**src/rtl/sr_arb_pkg.sv**
```systemverilog
// Shared types and constants for the SR flag arbiter: FSM state encoding,
// operation codes and the width of the optional conflict counter.
package sr_arb_pkg;

   typedef enum logic [1:0] {
      IDLE   = 2'd0,
      APPLY  = 2'd1,
      CLRALL = 2'd2
   } arb_state_t;

   localparam logic OP_SET = 1'b1;
   localparam logic OP_CLR = 1'b0;

   localparam int CONFLICT_CNT_W = 16;

endpackage

```
**src/rtl/sr_cell.sv**
```systemverilog
// One SR flag cell: holds when idle, clear dominates set, synchronous reset to 0.
module sr_cell (
   input  logic clk,
   input  logic reset,
   input  logic set,
   input  logic clr,
   output logic q,
   output logic qbar
);

   always_ff @(posedge clk) begin
      if (reset)    q <= 1'b0;
      else if (clr) q <= 1'b0;
      else if (set) q <= 1'b1;
   end

   assign qbar = ~q;

endmodule

```
**src/rtl/sr_flag_arbiter.sv**
```systemverilog
// Round-robin arbiter granting NREQ requesters set/clear access to NFLAGS SR cells.
// Optional saturating conflict counter enabled by SR_FLAG_ARBITER_CONFLICT_CNT_EN.
//
//   state  | meaning
//   IDLE   | sample clr_all / req, pick winner, latch its op and idx
//   APPLY  | pulse gnt for the winner, update its cell, advance ptr
//   CLRALL | clear every cell, no grant
module sr_flag_arbiter
   import sr_arb_pkg::*;
#(
   parameter int NREQ   = 4,
   parameter int NFLAGS = 8,
   localparam int IDXW  = $clog2(NFLAGS)
) (
   input  logic                     clk,
   input  logic                     reset,
   input  logic [NREQ-1:0]          req,
   input  logic [NREQ-1:0]          op,
   input  logic [NREQ*IDXW-1:0]     idx,
   input  logic                     clr_all,
   output logic [NREQ-1:0]          gnt,
   output logic [NFLAGS-1:0]        q,
   output logic [NFLAGS-1:0]        qbar,
`ifdef SR_FLAG_ARBITER_CONFLICT_CNT_EN
   output logic [CONFLICT_CNT_W-1:0] conflict_cnt,
`endif
   output logic                     busy
);

   localparam int PTRW = $clog2(NREQ);

   arb_state_t       state, state_nxt;
   logic [PTRW-1:0]  ptr, win_l, win_c, cand;
   logic             found, op_l, op_c;
   logic [IDXW-1:0]  idx_l, idx_c;
   logic             apply_en, clear_en, arb_en;
   logic [NFLAGS-1:0] cell_set, cell_clr;

   // Search starts just after the last granted requester.
   always_comb begin
      found = 1'b0;
      win_c = '0;
      cand  = '0;
      for (int k = 1; k <= NREQ; k++) begin
         cand = PTRW'((int'(ptr) + k) % NREQ);
         if (!found && req[cand]) begin
            found = 1'b1;
            win_c = cand;
         end
      end
      op_c  = 1'b0;
      idx_c = '0;
      for (int i = 0; i < NREQ; i++) begin
         if (win_c == PTRW'(i)) begin
            op_c  = op[i];
            idx_c = idx[i*IDXW +: IDXW];
         end
      end
   end

   assign arb_en = (state == IDLE) && !clr_all && found;

   always_comb begin
      state_nxt = state;
      case (state)
         IDLE: begin
            if (clr_all)    state_nxt = CLRALL;
            else if (found) state_nxt = APPLY;
         end
         APPLY:   state_nxt = IDLE;
         CLRALL:  state_nxt = IDLE;
         default: state_nxt = IDLE;
      endcase
   end

   always_ff @(posedge clk) begin
      if (reset) state <= IDLE;
      else       state <= state_nxt;
   end

   always_ff @(posedge clk) begin
      if (reset) begin
         ptr   <= PTRW'(NREQ - 1);
         win_l <= '0;
         op_l  <= 1'b0;
         idx_l <= '0;
      end else begin
         if (arb_en) begin
            win_l <= win_c;
            op_l  <= op_c;
            idx_l <= idx_c;
         end
         if (state == APPLY) ptr <= win_l;
      end
   end

   // Reset in the same cycle as APPLY/CLRALL suppresses the grant.
   assign apply_en = (state == APPLY) && !reset;
   assign clear_en = (state == CLRALL) && !reset;
   assign busy     = (state != IDLE);

   always_comb begin
      gnt = '0;
      if (apply_en) gnt[win_l] = 1'b1;
   end

   for (genvar j = 0; j < NFLAGS; j++) begin : g_cell
      assign cell_set[j] = apply_en && (op_l == OP_SET) && (idx_l == IDXW'(j));
      assign cell_clr[j] = clear_en || (apply_en && (op_l == OP_CLR) && (idx_l == IDXW'(j)));
      sr_cell u_cell (
         .clk   (clk),
         .reset (reset),
         .set   (cell_set[j]),
         .clr   (cell_clr[j]),
         .q     (q[j]),
         .qbar  (qbar[j])
      );
   end

`ifdef SR_FLAG_ARBITER_CONFLICT_CNT_EN
   logic [CONFLICT_CNT_W-1:0] conflict_cnt_r;

   always_ff @(posedge clk) begin
      if (reset)
         conflict_cnt_r <= '0;
      else if (arb_en && ($countones(req) > 1) && (conflict_cnt_r != '1))
         conflict_cnt_r <= conflict_cnt_r + 1'b1;
   end

   assign conflict_cnt = conflict_cnt_r;
`endif

endmodule
```
**config.mk**
```make
export PLATFORM = ihp-sg13g2
export DESIGN_NAME = sr_flag_arbiter
export DESIGN_NICKNAME = d
export VERILOG_FILES = /design/src/rtl/sr_arb_pkg.sv /design/src/rtl/sr_cell.sv /design/src/rtl/sr_flag_arbiter.sv
export SDC_FILE = /design/constraint.sdc
export NUM_CORES = 1
export LEC_CHECK = 0
export BUFFER_PORTS_ARGS = -buffer_cell sg13g2_buf_4
export CAP_MARGIN = 15
export CORE_MARGIN = 35
export CORE_UTILIZATION = 52
export CTS_CLUSTER_SIZE = 7
export DETAILED_ROUTE_END_ITERATION = 8
export PLACE_DENSITY = 0.91
export SYNTH_ARGS = -nofsm -noshare
export SYNTH_HDL_FRONTEND = slang
export SYNTH_SLANG_ARGS = --single-unit
```
**constraint.sdc**
```tcl
create_clock -name clk -period 1.25 [get_ports clk]
set_input_delay 0.125 -clock clk [delete_from_list [all_inputs] [get_ports clk]]
set_output_delay 0.125 -clock clk [all_outputs]
set_load 0.05 [all_outputs]
```
==> run metrics, run 1 <==
Vias/cell=5.24; via count=1075; Hold WS=0.0998 ns; IO buf count=43; Synth cell types=27; CTS sink cnt=18; sequential fraction of design power=67.3%; CP max-delay cell=dfrbpq_2; CTS tree=done; sequential fraction of the synthesis area=40.8%; DIE AREA=18100 um^2; worst reg2reg path startpoint=ptr[1]$_SDFFE_PP1P_; Core Box Area=3890 um^2; power share of the clock group=16.9%; mapped cell area=2160 um^2; H-tree depth=2; area grow syn2layout=32.9%; run status=complete, no violations; global-route wire length before repair=7.51 mm; CP most frequent cell=a221oi_1; Max Clock Freq=836 MHz; Max stage delay on crit path=0.20 ns; top-count cell post-synth=inv_1; CP Cell Sequence=nand2b_1, a21o_1, a221oi_1, buf_4, mux2_2, a221oi_1; pre-CTS WS=0.0261 ns; power share of the combinational group=15.8%; Pwr per Cell Area=426 nW/um^2; CTS root buf=buf_2; VDD IR-drop max=5.52 mV; via count of the first global-routing pass=1049; Cell Int Power=985 uW; CTS Buf Count=5; Pre-Repair DR Iteration Count=4; setup TNS=0 ns; worst r2r dst=op_l$_SDFFE_PP0P_; Seq cells post-synth=18; Tapcells=0; die extent in y=134 um; Worst Path Arrival=1.24 ns; Starting Density=55.5%; predominant post-synthesis flop cell=dfrbpq_1; Psw=238 uW; min Tclk post-route=1.20 ns; mean post-synth cell area=14.3 um^2; Bufs on Longest Clock Path=2; top cells by count, synth=32 x inv_1, 18 x dfrbpq_1, 17 x buf_1; Inserted Diodes=0; clk slew on worst S/H paths=0.06 ns; Final Hold Vio Count=0; share of the synthesized area in the top cell type=40.8%; Routed wire per std cell=24.9 um; GP Congestion=0.529; CP Data Required Time=1.29 ns; # setup viols final=0; Detail Route Antenna Nets=0; switching part of the total power=19.5%; Final period util=95.6%; Final WS setup=0.0544 ns; drt drc=0; Hold Path End=state[1]$_SDFFE_PP0P_; Worst-Skew Late Latency=0.18 ns; Hold WC Path Type=in -> reg; Worst setup SP type=register; flop2flop setup slack=0.05 ns; Worst Path Max Fanout=8; Hold Startpoint=clr_all; Slew HR=89.1%; # IOs=44; r2r worst-path depth=6; Max Slew Vio Count=0; crit path kind=reg -> reg; Chip Width=134 um; Yosys top cell by area=dfrbpq_1; fraction of layout cells with a size suffix above 1=29.3%; row cnt=16; initial antenna violation count=0; first-iteration detailed-routing DRC count=96; Ys Warns=1; max-fanout violation count=0; max capacitance violation total=0; gr ovfl total=0; RSZ-0062 raised after global routing=yes; Area contributors post-synth=dfrbpq_1 41%, mux2_1 10%, inv_1 8.1%; crit path capture type=register; DP HPWL=4.49 mm; Lkg Pwr=0.0842 uW; clock tree skew after final layout=0.00703 ns; largest net degree at the start of global routing=9; total track usage=3.91%; Total Nets Final=228; Routed WL=5.10 mm; synthesized instance count=151; WHS Path Cells=3; Final Core Density=73.8%; Slew @ Worst Pin=0.273 ns
-- repair_timing --
item | CTS | global route
resized for setup | 0 | 2
setup buffers | 0 | 2
setup endpoints to repair | 0 | 4
hold buffers | 0 | 0
-- worst max-delay path by stage --
stage	startpoint	endpoint	slack, ns	cells after the start
after floorplan	state[1]$_SDFFE_PP0P_	gnt[0]	0.13	2
after global placement	req[3]	op_l$_SDFFE_PP0P_	0.07	7
after detailed placement	req[3]	idx_l[1]$_SDFFE_PP0P_	0.03	7
after CTS	ptr[1]$_SDFFE_PP1P_	op_l$_SDFFE_PP0P_	0.01	6
after global routing	ptr[1]$_SDFFE_PP1P_	op_l$_SDFFE_PP0P_	-0.02	6
final	ptr[1]$_SDFFE_PP1P_	op_l$_SDFFE_PP0P_	0.05	6
-- routing by layer --
layer   vias to the layer above  wire length [um]  track usage (%)  share of wire [%]
Metal5                        -                 0                0                  0
Metal4                        0               155                0                3.0
Metal3                       39              2150             5.86                 42
Metal2                      457              2800             10.2                 55
Metal1                      579                 -                -                  -
-- cells in the final DEF (no fill, tap or decap), drive strengths merged --
| cell type | count |
|---|---|
| buf | 53 |
| inv | 34 |
| tiehi | 18 |
| dfrbpq | 18 |
| mux2 | 16 |
| and2 | 9 |
| nor2 | 9 |
| a21oi | 8 |
| nand2 | 6 |
| a221oi | 5 |
| o21ai | 4 |
| nand3 | 4 |
| nor4 | 4 |
| nand2b | 4 |
| nand4 | 3 |
| nor2b | 3 |
| nor3 | 3 |
| a21o | 2 |
| or2 | 1 |
| or3 | 1 |
-- cells by family after synthesis --
group | after synthesis | synth area share [%]
AOI/OAI and AO/OA | 19 | 9.58
DFF | 18 | 40.8
and+or+nand+nor | 47 | 21.0
muxes | 16 | 13.8
buffers and inverters | 50 | 14.5
other | 1 | 0.336
-- through the flow --
step                instance area, um^2  cells  power, uW
floorplan                          2280    168        947
global placement                   2790    196       1010
detailed placement                 2790    196       1020
CTS                                2850    203       1230
global route                       2870    205       1270
finish                             2870    205       1220
-- area by class of cell --
class                           instances  area [um^2]
Multi-Input combinational cell         82          958
Timing Repair Buffer                   48          668
Sequential cell                        18          884
Clock buffer                            5         45.4
Clock inverter                          2         10.9
Fill cell                             179         1020
Inverter                               32          174
Tie cell                               18          131
-- power groups by stage --
stage / combinational (uW) / sequential (uW) / clock (uW)
after floorplan: 115 / 832 / 0
after global placement: 178 / 833 / 0
after detailed placement: 187 / 835 / 0
after CTS: 188 / 822 / 216
after global routing: 211 / 824 / 233
final: 194 / 823 / 207
-- worst max-delay path, delay by kind of cell, from the launching register on --
family / cells / cell delay (ns)
mux: 1 / 0.19
buf+inv: 1 / 0.18
flops: 1 / 0.20
compound gates: 3 / 0.41
simple gates: 1 / 0.08
-- state kept, by name, summed over array words and instances, names as in the netlist --
| register | count |
|---|---|
| g_cell.u_cell.q | 8 |
| idx_l | 3 |
| ptr | 2 |
| state | 2 |
| win_l | 2 |
| op_l | 1 |
(Power assumes the default switching activity.)
==> inputs of run 2 (changes only) <==
--- a/config.mk
+++ b/config.mk
@@ -5,13 +5,14 @@
 export SDC_FILE = /design/constraint.sdc
 export NUM_CORES = 1
 export LEC_CHECK = 0
-export BUFFER_PORTS_ARGS = -buffer_cell sg13g2_buf_4
 export CAP_MARGIN = 15
-export CORE_MARGIN = 35
-export CORE_UTILIZATION = 52
+export CORE_AREA = 35 35 98 101
 export CTS_CLUSTER_SIZE = 7
 export DETAILED_ROUTE_END_ITERATION = 8
-export PLACE_DENSITY = 0.91
+export DIE_AREA = 0 0 133 136
+export DONT_BUFFER_PORTS = 1
+export PLACE_DENSITY = 0.83
+export SETUP_SLACK_MARGIN = 0.2
 export SYNTH_ARGS = -nofsm -noshare
 export SYNTH_HDL_FRONTEND = slang
 export SYNTH_SLANG_ARGS = --single-unit
==> run 2 against run 1 <==
Effect of this change: the flow now finishes with violations (setup timing); core utilization fell by 8.1 points; via count fell by 9.2%; critical path depth did not move; combinational power fell by 15%; first-iteration DRC count rose by 39%; largest cell class unchanged; total power fell by 1.5%; largest power group unchanged; sequential share of layout area rose by 4.7 points; flip-flop and latch count did not move; die area barely moved; non-clock buffer count fell by 30; global-route usage fell by 0.31 points.
==> run metrics, run 2 (synthesis gave the netlist of run 1 again) <==
Routed wire per std cell=28.1 um (+13%); Routed WL=4.92 mm (-3.5%); Max stage delay on crit path=0.20 ns (about the same); global-route wire length before repair=6.76 mm (-10%); dpl cell area=2200 um^2 (-21%); r2r worst-path depth=6 (unchanged); DIE AREA=18100 um^2 (about the same); CTS root buf=buf_2; Crit path max-delay family=compound AO/OA/AOI/OAI gates; gr ovfl total=0 (unchanged); VDD IR-drop max=2.91 mV (-47%); CP max-delay cell=dfrbpq_2; # IOs=44 (unchanged); Slew @ Worst Pin=0.274 ns (+0.00109 ns); most frequent cells in the layout=34 x inv_1, 18 x tiehi, 16 x dfrbpq_1, 12 x mux2_1, 9 x and2_1; Metal3 usage=6.43% (+0.57 points); global routing's busiest layer=Metal2; Tapcells=0 (unchanged); Inserted Diodes=0 (unchanged); worst r2r dst=op_l$_SDFFE_PP0P_; max capacitance violation total=0 (unchanged); worst path bufs/invs=1 (unchanged); CTS Buf Count=5 (unchanged); via count=976 (-9.2%); Hold WC Path Type=in -> reg; Lkg Pwr=0.0938 uW (+11%); total track usage=3.59% (-0.31 points); Pwr per Cell Area=483 nW/um^2 (+13%); Total Nets Final=198 (-13%); DP HPWL=3.91 mm (-13%); WHS Path Cells=2 (-1); die extent in y=136 um (+1.2%); H-tree depth=2 (unchanged); clk slew on worst S/H paths=0.06 ns (about the same); Worst-Skew Late Latency=0.20 ns (+0.02 ns); Max Clock Freq=799 MHz (-4.5%); min Tclk post-route=1.25 ns (+0.0562 ns); Largest regs=g_cell.u_cell.q x8, idx_l x3; Metal3 WL=2.39 mm (+11%); Worst setup SP type=register; Chip Width=133 um (-1.1%); fraction of layout cells with a size suffix above 1=17.1% (-12 points); global routing usage on Metal4=0% (unchanged); Hold Path End=ptr[1]$_SDFFE_PP1P_; Pre-Repair DR Iteration Count=4 (unchanged); Hold Startpoint=reset; DRT Metal2 WL=2.37 mm (-15%); Detail Route Antenna Nets=0 (unchanged); clock tree skew after final layout=0.0106 ns (+0.00362 ns); CP most frequent cell=a221oi_1; max-fanout violation count=0 (unchanged); area grow syn2layout=15.6%; Worst Path Max Fanout=8 (unchanged); worst reg2reg path startpoint=ptr[1]$_SDFFE_PP1P_; CP Cell Sequence=nand2b_1, a21o_1, a221oi_1, buf_4, mux2_1, a221oi_1; Vias/cell=5.58 (+6.4%); Power Total=1210 uW (-1.5%); CTS tree=done; Final Hold Vio Count=0 (unchanged); run status=finished with violations; flop2flop setup slack=-0.002 ns (-0.06 ns); DR WL Metal4=170 um (+9.7%); Worst Path Arrival=1.30 ns (+0.06 ns); pre-CTS WS=0.00325 ns (-0.0229 ns); via count of the first global-routing pass=961 (-8.4%); largest reg by FF count=g_cell.u_cell.q; GRT Metal2 Usage=8.11% (-2.1 points); Core Box Area=3800 um^2 (-2.2%); GP Congestion=0.533 (+0.72%); Final WS setup=-0.00182 ns (-0.0562 ns); Final period util=100% (+4.5 points); Slew HR=89.1% (about the same); CP Data Required Time=1.30 ns (about the same); initial antenna violation count=0 (unchanged); max FFs per register=8 (unchanged); Max Slew Vio Count=0 (unchanged); failing checks=setup timing; crit path capture type=register; drt drc=0 (unchanged); largest net degree at the start of global routing=9 (unchanged); Final Instance Area=2500 um^2 (-13%); # setup viols final=1 (+1); most common cell after layout, fill and taps aside=inv_1; crit path kind=reg -> reg; row cnt=16 (unchanged); first-iteration detailed-routing DRC count=133 (+39%); Final Core Density=65.6% (-8.1 points); Bufs on Longest Clock Path=2 (unchanged); RSZ-0062 raised after global routing=yes; CTS sink cnt=18 (unchanged); Starting Density=56.8% (+1.3 points); IO buf count=0 (-100%)
## run 2: layout make-up
type / instances / area, um^2
tie: 18 / 131
timing repair buffer: 18 / 259
fill: 202 / 1310
clock buffer: 5 / 45.4
multi-input combinational: 82 / 991
sequential: 18 / 885
clock inverter: 2 / 10.9
inverter: 32 / 174
## run 2: worst max-delay path by stage
stage	from	end	slack, ns	cells past startpoint
after floorplan	state[1]$_SDFFE_PP0P_	gnt[0]	0.13	2
after detailed placement	ptr[1]$_SDFFE_PP1P_	op_l$_SDFFE_PP0P_	0.003	6
after global placement	ptr[1]$_SDFFE_PP1P_	op_l$_SDFFE_PP0P_	0.07	6
after global routing	ptr[1]$_SDFFE_PP1P_	idx_l[0]$_SDFFE_PP0P_	-0.06	6
after CTS	ptr[1]$_SDFFE_PP1P_	op_l$_SDFFE_PP0P_	0.01	6
final	ptr[1]$_SDFFE_PP1P_	op_l$_SDFFE_PP0P_	-0.002	6
## run 2: layer usage
metal,part of all wire (%),vias to the layer above
Metal5,0,-
Metal2,48,424
Metal4,3.5,0
Metal3,48,33
Metal1,-,519
## run 2: power by group
group          switching [uW]  internal [uW]
Sequential               22.4            804
Combinational            86.9           77.4
Clock                     131           84.3
Total                     240            965
## run 2: stage by stage
| stage | hold WS (ns) | TNS [ns] | cells |
|---|---|---|---|
| finish | 0.117 | -0.00182 | 175 |
| global route | 0.104 | -0.196 | 175 |
| CTS | 0.00518 | 0 | 168 |
| detailed placement | 0.196 | 0 | 157 |
| global placement | 0.193 | 0 | 157 |
| floorplan | 0.201 | 0 | 168 |
## run 2: timing repair
action,in CTS,in global routing
hold buffers,1,3
hold endpoints to repair,2,1
pin swaps,5,6
resized for setup,13,10
setup buffers,3,4
setup endpoints to repair,11,12
==> inputs of run 3 (changes only) <==
==> constraint.sdc (replaced) <==
create_clock -name clk -period 1.32 [get_ports clk]
set_input_delay 0.132 -clock clk [delete_from_list [all_inputs] [get_ports clk]]
set_output_delay 0.132 -clock clk [all_outputs]
set_load 0.05 [all_outputs]
==> run 3 against run 2 <==
Effect of this change: the flow still finishes with violations (setup timing); fmax down 6.5%; design area up 0.29%; clock-buffer cell count unchanged; combinational power up 4%; routed wire length up 4.3%; critical path type unchanged; highest routed layer unchanged.
==> run metrics, run 3 (synthesis gave the netlist of run 1 again) <==
run status=finished with violations; failing checks=setup timing; Filler Cell Count=196 (-3.0%); Routed wire per std cell=28.5 um (+1.4%); Max Clock Freq=747 MHz (-6.5%); Worst Path Arrival=1.43 ns (+0.13 ns); CTS Buf Count=5 (unchanged); Slew @ Worst Pin=0.271 ns (-0.00258 ns); Pwr per Cell Area=462 nW/um^2 (-4.4%); max capacitance violation total=0 (unchanged); clk slew on worst S/H paths=0.06 ns (about the same); Hold Startpoint=reset; clock tree skew after final layout=0.00867 ns (-0.00198 ns); via count=1008 (+3.3%); Worst Setup SP=ptr[1]$_SDFFE_PP1P_; Final WS setup=-0.0189 ns (-0.0170 ns); RSZ-0062 raised after global routing=yes; fraction of layout cells with a size suffix above 1=16.1% (-1.0 points); Core Box Area=3800 um^2 (unchanged); Chip Width=133 um (unchanged); Layout Cells excl Fill=180 (+2.9%); worst reg2reg path startpoint=ptr[1]$_SDFFE_PP1P_; Sequential Area=885 um^2 (unchanged); max-fanout violation count=0 (unchanged); Vias/cell=5.60 (+0.41%); Detail Route Antenna Nets=0 (unchanged); first-iteration detailed-routing DRC count=93 (-30%); crit path capture type=register; power share of the clock group=17.7% (-0.2 points); initial antenna violation count=0 (unchanged); max FFs per register=8 (unchanged); CTS tree=done; Max Slew Vio Count=0 (unchanged); CP Data Required Time=1.41 ns (+0.11 ns); Hold WC Path Type=in -> reg; worst path bufs/invs=6 (+5); largest net degree at the start of global routing=9 (unchanged); Slew HR=89.2% (+0.10 points); Worst setup SP type=register; DP HPWL=3.90 mm (-0.13%); placed cells=157 (unchanged); power share of the combinational group=14.7% (+1.1 points); Max stage delay on crit path=0.20 ns (about the same); Crit path max-delay family=buffers and inverters; DIE AREA=18100 um^2 (unchanged); H-tree depth=2 (unchanged); Power Total=1160 uW (-4.1%); via count of the first global-routing pass=935 (-2.7%); Total Nets Final=203 (+2.5%); GP Congestion=0.532 (-0.13%); Worst-Skew Late Latency=0.20 ns (about the same); IO buf count=0 (unchanged); most common cell after layout, fill and taps aside=inv_1; CP Cell Sequence=nand2b_1, a21o_1, a221oi_1, buf_1, buf_1, buf_1, buf_1, buf_2, buf_2, o21ai_1, and2_1; CTS root buf=buf_2; total track usage=3.70% (+0.11 points); Largest regs=g_cell.u_cell.q x8, idx_l x3; Worst Path Max Fanout=2 (-6); CTS sink cnt=18 (unchanged); row cnt=16 (unchanged); sequential fraction of design power=67.6% (-0.9 points); Final Hold Vio Count=0 (unchanged); Cell Int Power=921 uW (-4.6%); # IOs=44 (unchanged); Bufs on Longest Clock Path=2 (unchanged); DR WL Metal4=181 um (+6.5%); largest reg by FF count=g_cell.u_cell.q; Metal3 WL=2.34 mm (-1.8%); most frequent cells in the layout=34 x inv_1, 18 x tiehi, 16 x dfrbpq_1, 12 x mux2_1, 10 x buf_1; Lkg Pwr=0.0949 uW (+1.1%); switching part of the total power=20.3% (+0.40 points); CP max-delay cell=dfrbpq_2; Starting Density=56.8% (unchanged); area grow syn2layout=16.0%; # setup viols final=1 (unchanged); die extent in y=136 um (unchanged); area of the multi-input gates=969 um^2 (-2.2%); global-route wire length before repair=6.99 mm (+3.4%); Tapcells=0 (unchanged); pre-CTS WS=0.0615 ns (+0.0583 ns); crit path kind=reg -> reg; Hold WS=0.128 ns (+0.0116 ns); Routed WL=5.14 mm (+4.3%); Final period util=101% (+1.3 points); min Tclk post-route=1.34 ns (+0.0870 ns); VDD IR-drop max=2.08 mV (-29%); gr ovfl total=0 (unchanged); CP most frequent cell=buf_1; Inserted Diodes=0 (unchanged); drt drc=0 (unchanged); Psw=235 uW (-2.2%); Pre-Repair DR Iteration Count=4 (unchanged); DRT Metal2 WL=2.61 mm (+10%)
[run 3: worst register-to-register path, stage by stage, from the launching register on]
cell,delay (ns)
dfrbpq_2,0.20
nand2b_1,0.09
a21o_1,0.12
a221oi_1,0.18
buf_1,0.12
buf_1,0.07
buf_1,0.07
buf_1,0.06
buf_2,0.07
buf_2,0.07
o21ai_1,0.07
and2_1,0.09
[run 3: power by group through the flow]
stage | clock network, uW | registers (uW) | logic [uW]
floorplan | 0 | 788 | 109
global placement | 0 | 790 | 122
detailed placement | 0 | 792 | 128
CTS | 212 | 780 | 143
global route | 232 | 782 | 185
finish | 204 | 781 | 171
[run 3: worst paths after layout]
kind | cells past startpoint | slack [ns] | endpoint
max | 11 | -0.02 | win_l[0]$_SDFFE_PP0P_
min | 2 | 0.13 | ptr[1]$_SDFFE_PP1P_
max reg2reg | 11 | -0.02 | win_l[0]$_SDFFE_PP0P_
min reg2reg | 2 | 0.34 | op_l$_SDFFE_PP0P_
[run 3: timing repair]
action,in CTS,in global routing
hold endpoints to repair,2,1
setup buffers,10,2
setup endpoints to repair,6,9
hold buffers,1,3
resized for setup,6,16
pin swaps,7,2
[run 3: per-stage QoR]
stage	util, %	setup TNS (ns)	cell area (um^2)
6_report	65.8	-0.0189	2500
5_1_grt	65.8	-0.165	2500
4_1_cts	62.1	0	2360
3_5_place_dp	57.8	0	2200
3_3_place_gp	57.8	0	2200
2_1_floorplan	-	0	2280
[run 3: final cells by class]
class,count,share of cell area (%)
inverters,32,6.96
multi-input cells,82,38.7
repair buffers,23,11.5
clock buffers,5,1.81
clock inverters,2,0.435
flip-flops and latches,18,35.4
tie cells,18,5.22
[run 3: per-layer routing]
| layer | GRT usage, % | vias to the layer above | part of all wire [%] |
|---|---|---|---|
| Metal4 | 0.152 | 0 | 3.5 |
| Metal5 | 0 | - | 0 |
| Metal2 | 8.65 | 454 | 51 |
| Metal1 | - | 525 | - |
| Metal3 | 6.27 | 29 | 46 |
